==> config.mk <==
export PLATFORM = ihp-sg13g2
export DESIGN_NAME = qam_frame_controller
export DESIGN_NICKNAME = d
export VERILOG_FILES = /design/src/rtl/qam_pkg.sv /design/src/rtl/qam_nibble_packer.sv /design/src/rtl/qam_frame_controller.sv
export SDC_FILE = /design/constraint.sdc
export NUM_CORES = 1
export LEC_CHECK = 0
export ABC_AREA = 0
export BUFFER_PORTS_ARGS = -buffer_cell sg13g2_buf_2
export CAP_MARGIN = 15
export CORE_MARGIN = 24
export CORE_UTILIZATION = 48
export CTS_BUF_LIST = sg13g2_buf_4
export CTS_CLUSTER_SIZE = 4
export DETAILED_ROUTE_END_ITERATION = 12
export PLACE_DENSITY_LB_ADDON = 0.1
export SLEW_MARGIN = 5
export SYNTH_ARGS = -nofsm -noshare
export SYNTH_HDL_FRONTEND = slang
export SYNTH_SLANG_ARGS = --single-unit
export TNS_END_PERCENT = 5
==> constraint.sdc <==
create_clock -name dclk -period 1.47 [get_ports dclk]
set_clock_uncertainty 0.2 [all_clocks]
set_input_delay 0.147 -clock dclk [delete_from_list [all_inputs] [get_ports dclk]]
set_output_delay 0.147 -clock dclk [all_outputs]
set_load 0.05 [all_outputs]
==> src/rtl/qam_pkg.sv <==
// Shared types and widths for the 16QAM demapper read-side sequencer.
package qam_pkg;

  localparam int NIBBLE_W = 4;
  localparam int BYTE_W   = 8;

  typedef enum logic [1:0] {
    IDLE  = 2'd0,
    CLEAR = 2'd1,
    RUN   = 2'd2,
    DONE  = 2'd3
  } state_t;

endpackage

==> src/rtl/qam_nibble_packer.sv <==
// Packs two demapped nibbles into a byte (high nibble first) and holds the
// byte on a valid/ready stage until downstream accepts it. A flush discards
// any half-built or unaccepted byte.
module qam_nibble_packer
  import qam_pkg::*;
(
  input  logic                clk,
  input  logic                rst_n,
  input  logic                flush,
  input  logic                cap,
  input  logic [NIBBLE_W-1:0] nib,
  input  logic                ready,
  output logic [BYTE_W-1:0]   byte_data,
  output logic                byte_valid,
  output logic                handshake
);

  logic                phase;
  logic [NIBBLE_W-1:0] hi_nib;

  assign handshake = byte_valid && ready;

  // Phase tracking, high-nibble staging and the output holding register.
  always_ff @(posedge clk) begin
    if (!rst_n) begin
      phase      <= 1'b0;
      hi_nib     <= {NIBBLE_W{1'b0}};
      byte_data  <= {BYTE_W{1'b0}};
      byte_valid <= 1'b0;
    end else if (flush) begin
      phase      <= 1'b0;
      hi_nib     <= {NIBBLE_W{1'b0}};
      byte_data  <= {BYTE_W{1'b0}};
      byte_valid <= 1'b0;
    end else begin
      if (cap && !phase) begin
        hi_nib <= nib;
        phase  <= 1'b1;
      end
      // A completing nibble takes priority; reads are throttled upstream so
      // it never lands on top of a byte that is still waiting for ready.
      if (cap && phase) begin
        byte_data  <= {hi_nib, nib};
        byte_valid <= 1'b1;
        phase      <= 1'b0;
      end else if (handshake) begin
        byte_valid <= 1'b0;
      end
    end
  end

endmodule

==> src/rtl/qam_frame_controller.sv <==
// Read-side sequencer for the 16QAM demapper path (dclk domain): holds the
// demapper/FIFO in clear while idle, drains nibbles one read at a time, packs
// them into bytes and counts a fixed-length frame.
// Build option: define QAM_OVF_ABORT_EN to end the frame early (DONE) when
// the FIFO is seen full during RUN; otherwise overflow is status only.
module qam_frame_controller
  import qam_pkg::*;
#(
  parameter int FRAME_BYTES = 64,
  parameter int CLR_CYCLES  = 4,
  parameter int CNT_W       = 16
) (
  input  logic                dclk,
  input  logic                rst_n,
  input  logic                enable,
  input  logic                fifo_empty,
  input  logic                fifo_full,
  input  logic [NIBBLE_W-1:0] fifo_q,
  output logic                fifo_rdreq,
  output logic                demap_clr,
  output logic [BYTE_W-1:0]   byte_data,
  output logic                byte_valid,
  input  logic                byte_ready,
  output logic                available,
  output logic                complete,
  output logic                overflow
);

  localparam int CLR_W = (CLR_CYCLES > 1) ? $clog2(CLR_CYCLES) : 1;
  localparam int NIB_W = CNT_W + 1;
  localparam logic [CLR_W-1:0] CLR_LAST  = CLR_W'(CLR_CYCLES - 1);
  localparam logic [CNT_W-1:0] BYTE_LAST = CNT_W'(FRAME_BYTES - 1);
  localparam logic [NIB_W-1:0] NIB_TOTAL = NIB_W'(2 * FRAME_BYTES);

  state_t           state;
  state_t           next_state;
  logic [CLR_W-1:0] clr_cnt;
  logic [CNT_W-1:0] byte_cnt;
  logic [NIB_W-1:0] nib_cnt;
  logic             rd_pend;
  logic             last_issued;
  logic             handshake;
  logic             flush;
  logic             cap;

  assign last_issued = (nib_cnt == NIB_TOTAL);
  assign fifo_rdreq  = (state == RUN) && !fifo_empty && !rd_pend &&
                       !(byte_valid && !byte_ready) && !last_issued;
  assign available   = (state == RUN) && !fifo_empty;
  assign cap         = rd_pend && (state == RUN);
  // Leaving RUN for any reason discards the partial/unaccepted byte.
  assign flush       = (next_state != RUN);

  // Next-state decode; enable low always wins and returns to IDLE.
  always_comb begin
    next_state = state;
    case (state)
      IDLE: begin
        if (enable) next_state = CLEAR;
        else        next_state = IDLE;
      end
      CLEAR: begin
        if (!enable)                 next_state = IDLE;
        else if (clr_cnt == CLR_LAST) next_state = RUN;
        else                          next_state = CLEAR;
      end
      RUN: begin
        if (!enable)                                  next_state = IDLE;
        else if (handshake && (byte_cnt == BYTE_LAST)) next_state = DONE;
`ifdef QAM_OVF_ABORT_EN
        else if (fifo_full)                           next_state = DONE;
`endif
        else                                          next_state = RUN;
      end
      DONE: begin
        if (!enable) next_state = IDLE;
        else         next_state = DONE;
      end
      default: next_state = IDLE;
    endcase
  end

  // State register, counters, read-pending flag and registered status outputs.
  always_ff @(posedge dclk) begin
    if (!rst_n) begin
      state     <= IDLE;
      clr_cnt   <= {CLR_W{1'b0}};
      byte_cnt  <= {CNT_W{1'b0}};
      nib_cnt   <= {NIB_W{1'b0}};
      rd_pend   <= 1'b0;
      overflow  <= 1'b0;
      complete  <= 1'b0;
      demap_clr <= 1'b1;
    end else begin
      state     <= next_state;
      rd_pend   <= fifo_rdreq;
      complete  <= (next_state == DONE);
      demap_clr <= (next_state == IDLE) || (next_state == CLEAR);
      if ((state == IDLE) && enable) begin
        clr_cnt  <= {CLR_W{1'b0}};
        byte_cnt <= {CNT_W{1'b0}};
        nib_cnt  <= {NIB_W{1'b0}};
        overflow <= 1'b0;
      end else begin
        if (state == CLEAR) clr_cnt <= clr_cnt + 1'b1;
        if (fifo_rdreq) nib_cnt <= nib_cnt + 1'b1;
        if (handshake && (state == RUN)) byte_cnt <= byte_cnt + 1'b1;
        if ((state == RUN) && fifo_full) overflow <= 1'b1;
      end
    end
  end

  qam_nibble_packer u_packer (
    .clk        (dclk),
    .rst_n      (rst_n),
    .flush      (flush),
    .cap        (cap),
    .nib        (fifo_q),
    .ready      (byte_ready),
    .byte_data  (byte_data),
    .byte_valid (byte_valid),
    .handshake  (handshake)
  );

endmodule

---- Word-level counts from Yosys, hierarchy flattened ----
Cells that the tools add are included.
storage, ports and cells
  register bits after elaboration ......... 55
operators by class
  bitwise operators ....................... 1
  equality and inequality tests ........... 9
  add/subtract/negate cells ............... 3
  reductions and logical operators ........ 26
  muxes and demuxes ....................... 9
operators by type and width
  kind                                                               number
  17-bit by 1-bit adder with 17-bit output (second input constant)   1
  17-bit by 8-bit == test with 1-bit output (second input constant)  1
  16-bit by 1-bit adder with 16-bit output (second input constant)   1
  16-bit by 6-bit == test with 1-bit output (second input constant)  1
  1-bit logical AND                                                  13
  2-bit == test (second input constant)                              4
  2-bit 2-to-1 mux                                                   4
  2-bit one-hot mux with 4 select lines                              1
  1-bit zero test                                                    6
  2-bit by 1-bit == test with 1-bit output (second input constant)   2
  2-bit zero test                                                    2
  1-bit 2-to-1 mux                                                   4
  2-bit OR reduction                                                 2
  3-bit OR reduction                                                 1
  2-bit by 1-bit adder with 2-bit output (second input constant)     1
  2-bit inequality test (second input constant)                      1
  2-bit nonzero test                                                 1
  1-bit logical OR                                                   1
  1-bit NOT                                                          1

---- Longest topological paths before layout ----
  depth in word-level cells ............... 7
  gate-level depth with buffers ........... 7

---- Hierarchy ----
A second synthesis with hierarchy kept.
second synthesis, totals
  cells, all modules ...................... 286
  area total of the unflattened synthesis .. 4,915.2 µm²
by module, submodules not included
  module                cells each  area an instance (µm²)  sequential area each (µm²)  times used
  qam_frame_controller  223         3,799.4                 2,008.5                     1
  qam_nibble_packer     63          1,115.9                 685.8                       1

---- Worst setup path before layout ----
OpenSTA, ideal clock, no wires.
  path type ............................... reg2reg
  start ................................... register u_packer.byte_valid
  end ..................................... register u_packer.byte_data[1]
  stages on the path, launching flop included .. 8
  slack ................................... 0.036 ns
  path buffers ............................ 3
  library setup time ...................... 0.117 ns
  data arrival time ....................... 1.117 ns
  clock period less this slack ............ 1.434 ns
  required time ........................... 1.153 ns
  cells stage by stage .................... dfrbpq_1 -> and2_1 -> buf_4 -> and4_1 -> buf_4 -> a221oi_1 -> buf_2 -> and2_1
between the ends
  longest elaborated chain between the ends .. 7
ends and longest elaborated chain
  element                                line                        source
  start, declared                        qam_nibble_packer.sv:14     output logic byte_valid,
  start signal, assigned                 qam_nibble_packer.sv:29     byte_valid <= 1'b0;
  start signal, assigned                 qam_nibble_packer.sv:34     byte_valid <= 1'b0;
  start signal, assigned                 qam_nibble_packer.sv:44     byte_valid <= 1'b1;
  1-bit logical AND                      qam_nibble_packer.sv:21     assign handshake = byte_valid && ready;
  1-bit logical AND                      qam_frame_controller.sv:69  else if (handshake && (byte_cnt == BYTE_LAST)) next_state = DONE;
  1-bit 2-to-1 mux                       qam_frame_controller.sv:69
  2-bit 2-to-1 mux                       qam_frame_controller.sv:68  if (!enable) next_state = IDLE;
  2-bit one-hot mux with 4 select lines  qam_frame_controller.sv:57  case (state)
  2-bit inequality test                  qam_frame_controller.sv:52  assign flush = (next_state != RUN);
  2-bit OR reduction (no source line)    n/a
  end signal, assigned                   qam_nibble_packer.sv:28     byte_data <= {BYTE_W{1'b0}};
  end signal, assigned                   qam_nibble_packer.sv:33     byte_data <= {BYTE_W{1'b0}};
  end signal, assigned                   qam_nibble_packer.sv:43     byte_data <= {hi_nib, nib};
  end, declared                          qam_nibble_packer.sv:13     output logic [BYTE_W-1:0] byte_data,
No other way between the ends.
A chain may end at the register's enable or synchronous reset.

---- Worst setup path in the final report ----
  start ................................... register nib_cnt[6]
  end ..................................... output fifo_rdreq
between the ends
  longest elaborated chain between the ends .. 3
ends and longest elaborated chain
  element                                    line                         source
  start, declared                            qam_frame_controller.sv:39   logic [NIB_W-1:0] nib_cnt;
  start signal, assigned                     qam_frame_controller.sv:89   nib_cnt <= {NIB_W{1'b0}};
  start signal, assigned                     qam_frame_controller.sv:102  nib_cnt <= {NIB_W{1'b0}};
  start signal, assigned                     qam_frame_controller.sv:106  if (fifo_rdreq) nib_cnt <= nib_cnt + 1'b1;
  17-bit by 8-bit == test with 1-bit output  qam_frame_controller.sv:46   assign last_issued = (nib_cnt == NIB_TOTAL);
  1-bit zero test                            qam_frame_controller.sv:48   !(byte_valid && !byte_ready) && !last_issued;
  1-bit logical AND                          qam_frame_controller.sv:48
  end, declared                              qam_frame_controller.sv:19   output logic fifo_rdreq,
No other way between the ends.

==> metrics.md <==
| Metric | Value |
|---|---|
| Outcome | finished, final reports clean |
| Slew headroom | 90.7% |
| First-pass GRT wire length | 13,800 µm |
| Post-route ant nets | 0 |
| Final WL | 8240 µm |
| Crit share post-route | between 90% and 100% |
| TAP cells | 0 |
| TritonCTS clock tree | built |
| Number of port buffers | 23 |
| Worst setup margin | approximately 0.057 ns |
| Overall Power | 2630 µW |
| H-tree depth | 3 |
| Initial Util | roughly half |
| Area of the multi-input gates | 0.00228 mm² |
| Via count | ~2,300 |
| Synth-to-Final Area Change | 20.5% |
| Row cnt | 26 |
| CTS max path bufs | 2 |
| # setup viols final | 0 |
| Core Box Area | 0.0102 mm² |
| Yosys cell types | 31 |
| Setup CP Type | flop to primary output |
| Switching share of total power | 13.7% |
| First-pass DRT Iterations | 4 |
| Yosys warns | 1 |
| Yosys top cell area share | a little over half |
| Worst Path Required | around 1.1 ns |
| Post-synth top cells | dfrbpq_1 (55), and2_1 (27), nor2_1 (27), mux2_1 (23), a21oi_1 (19) |
| Startpoint types | flop |
| Seq/Total Area, Yosys | between 50% and 60% |
| Post-Syn Area | 0.00517 mm² |
| Die X | between 150 and 200 µm |
| N_diodes | 0 |
| Core Util, Final | around three fifths |
| Fillers | roughly 530 |
| GRT Util Overall | 5.04% |
| Critical Path Sink Type | primary output |
| Worst-path clk slew | 0.05 ns |
| Post-synthesis instance total | about 300 |
| Power share of the combinational group | approximately 2.9% |
| Max-fanout violation count | 0 |
| CTS root buf | buf_4 |
| Worst slack, placed | between 0.05 and 0.06 ns |
| Grt ovf | 0 |
| Register area | between 0.002 and 0.003 mm² |
| Tightest Hold Check Type | primary input to flop |
| # clock sinks | between 50 and 60 |
| Slew Limit Fails | 0 |
| Leak Pwr | about 0.28 µW |
| Via/cell ratio | about 5.6 |
| RSZ-0062 raised after global routing | yes |
| NetSw | about 360 µW |
| Number of antenna violations at the first check in global routing | 0 |
| P_int | between 2000 and 2500 µW |
| Final net count | 418 |
| Most used flip-flop cell after synthesis | dfrbpq_1 |
| DR DRC count | 0 |
| Max-cap violation count | 0 |
| I/O pin cnt | 24 |
| Ratio of cells with drive above 1 in the final layout | 14.3% |
| Worst endpoint data arrival time | ~1.1 ns |
| Fmax | between 0.7 and 0.8 GHz |
| Seq cells post-synth | between 50 and 60 |
| Pwr dens | about 420 mW/mm² |
| Slew @ Worst Pin | 0.233 ns |
| Sequential Power Share | around 77% |
| Largest net degree at the start of global routing | 9 |
| DR WL/cell | between 20 and 25 µm |
| Initial DRC count | between 100 and 150 |
| Fin. Hold Viols | 0 |
| Die Height | 152 µm |
| Largest area contributor in the netlist | dfrbpq_1 |
| Worst skew pair latency | 0.23 ns |
| Most frequent cell after synthesis | dfrbpq_1 |
| Vias in the first global route | 2,351 |
| Die area | roughly 0.023 mm² |
| Total CTS buffers | 9 |
| Hpwl dp | between 6000 and 7000 µm |
| Top post-synthesis cells by area | dfrbpq_1 (52%), mux2_1 (8.1%), and2_1 (4.7%), nor2_1 (3.8%), a21oi_1 (3.3%) |
| GPL Wtd Cong | 0.498 |
| Worst-path fanout max | 3 |
| Peak supply drop | between 4 and 5 mV |
| Period minus WS final | ~1.4 ns |
| Avg Cell Area, Syn | approximately 18 µm² |
| Power share of the clock group | 20.6% |
[path summary, 6_finish.rpt]
kind,endpoint,slack [ns],from,cells past startpoint
setup reg to reg,nib_cnt[12],0.07,nib_cnt[3],4
hold / removal,nib_cnt[0],0.05,fifo_empty,5
setup / recovery,fifo_rdreq,0.06,nib_cnt[6],5
hold reg to reg,overflow,0.09,overflow,2
[what timing repair did]
item	CTS	global route
gates resized for setup	3	17
pin swaps	2	3
endpoints found under the setup margin	1	20
hold endpoints to repair	14	0
hold buffers	9	0
setup buffers	2	5
[flip-flops by register name, indices dropped and copies added, names as in the netlist]
register             flops
nib_cnt                 17
state                    2
u_packer.byte_valid      1
demap_clr                1
u_packer.hi_nib          4
u_packer.byte_data       8
clr_cnt                  2
byte_cnt                16
overflow                 1
complete                 1
rd_pend                  1
u_packer.phase           1
[metal layers]
metal	track usage, %	routed length, µm
Metal3	7.83	3630
Metal4	0	50
Metal2	12.9	4560
Metal5	0	0
[critical path, cell delays in order (launching register included)]
cell and delay, ns:
dfrbpq_2 0.20, or4_1 0.22, nor3_2 0.07, and4_2 0.21, nor2_2 0.05, buf_8 0.09
[layout make-up]
type | instances | area share [%]
Sequential cell | 55 | 43.4
Multi-Input combinational cell | 207 | 36.6
Timing Repair Buffer | 66 | 10.2
Tie cell | 55 | 6.40
Clock buffer | 9 | 2.09
Inverter | 14 | 1.25
Clock inverter | 1 | 0.0873
[power groups by stage]
stage	combinational, µW	clock, µW	sequential, µW
after global placement	57.7	0	2050
after CTS	71.3	569	2010
after floorplan	37.2	0	2050
final	76.2	542	2020
after detailed placement	58.1	0	2050
after global routing	86.6	626	2010
[cell families after synthesis]
kind of cell           share of synthesized area (%)
AO/OA/AOI/OAI                                   7.15
XOR/XNOR                                        2.81
buffers and inverters                           4.56
flip-flops                                      52.1
multiplexers                                    8.06
other                                          0.140
AND/OR/NAND/NOR                                 25.2
[metrics by stage]
step / instance area (µm²) / setup TNS [ns] / hold slack [ns] / cells
after floorplan: 5570 / 0 / 0.0524 / 346
after global placement: 5830 / 0 / 0.0702 / 381
after detailed placement: 5830 / 0 / 0.0771 / 381
after CTS: 6150 / 0 / 0.0331 / 402
after global routing: 6240 / -0.0198 / 0.0516 / 407
final: 6240 / 0 / 0.0489 / 407
[layout by cell type, fill, tap and decap left out, drive strengths merged, types with 3 or more instances in the layout]
cell	instances
dlygate4sd3	8
nor2b	6
buf	66
nor3	10
and3	6
nor2	27
xor2	3
or3	4
inv	15
nand4	6
and4	6
nor4	7
a21o	4
tiehi	55
xnor2	7
mux2	23
o21ai	13
nand3b	6
a21oi	19
dfrbpq	55
and2	27
nand3	15
nand2	11
(Power assumes the default switching activity.)
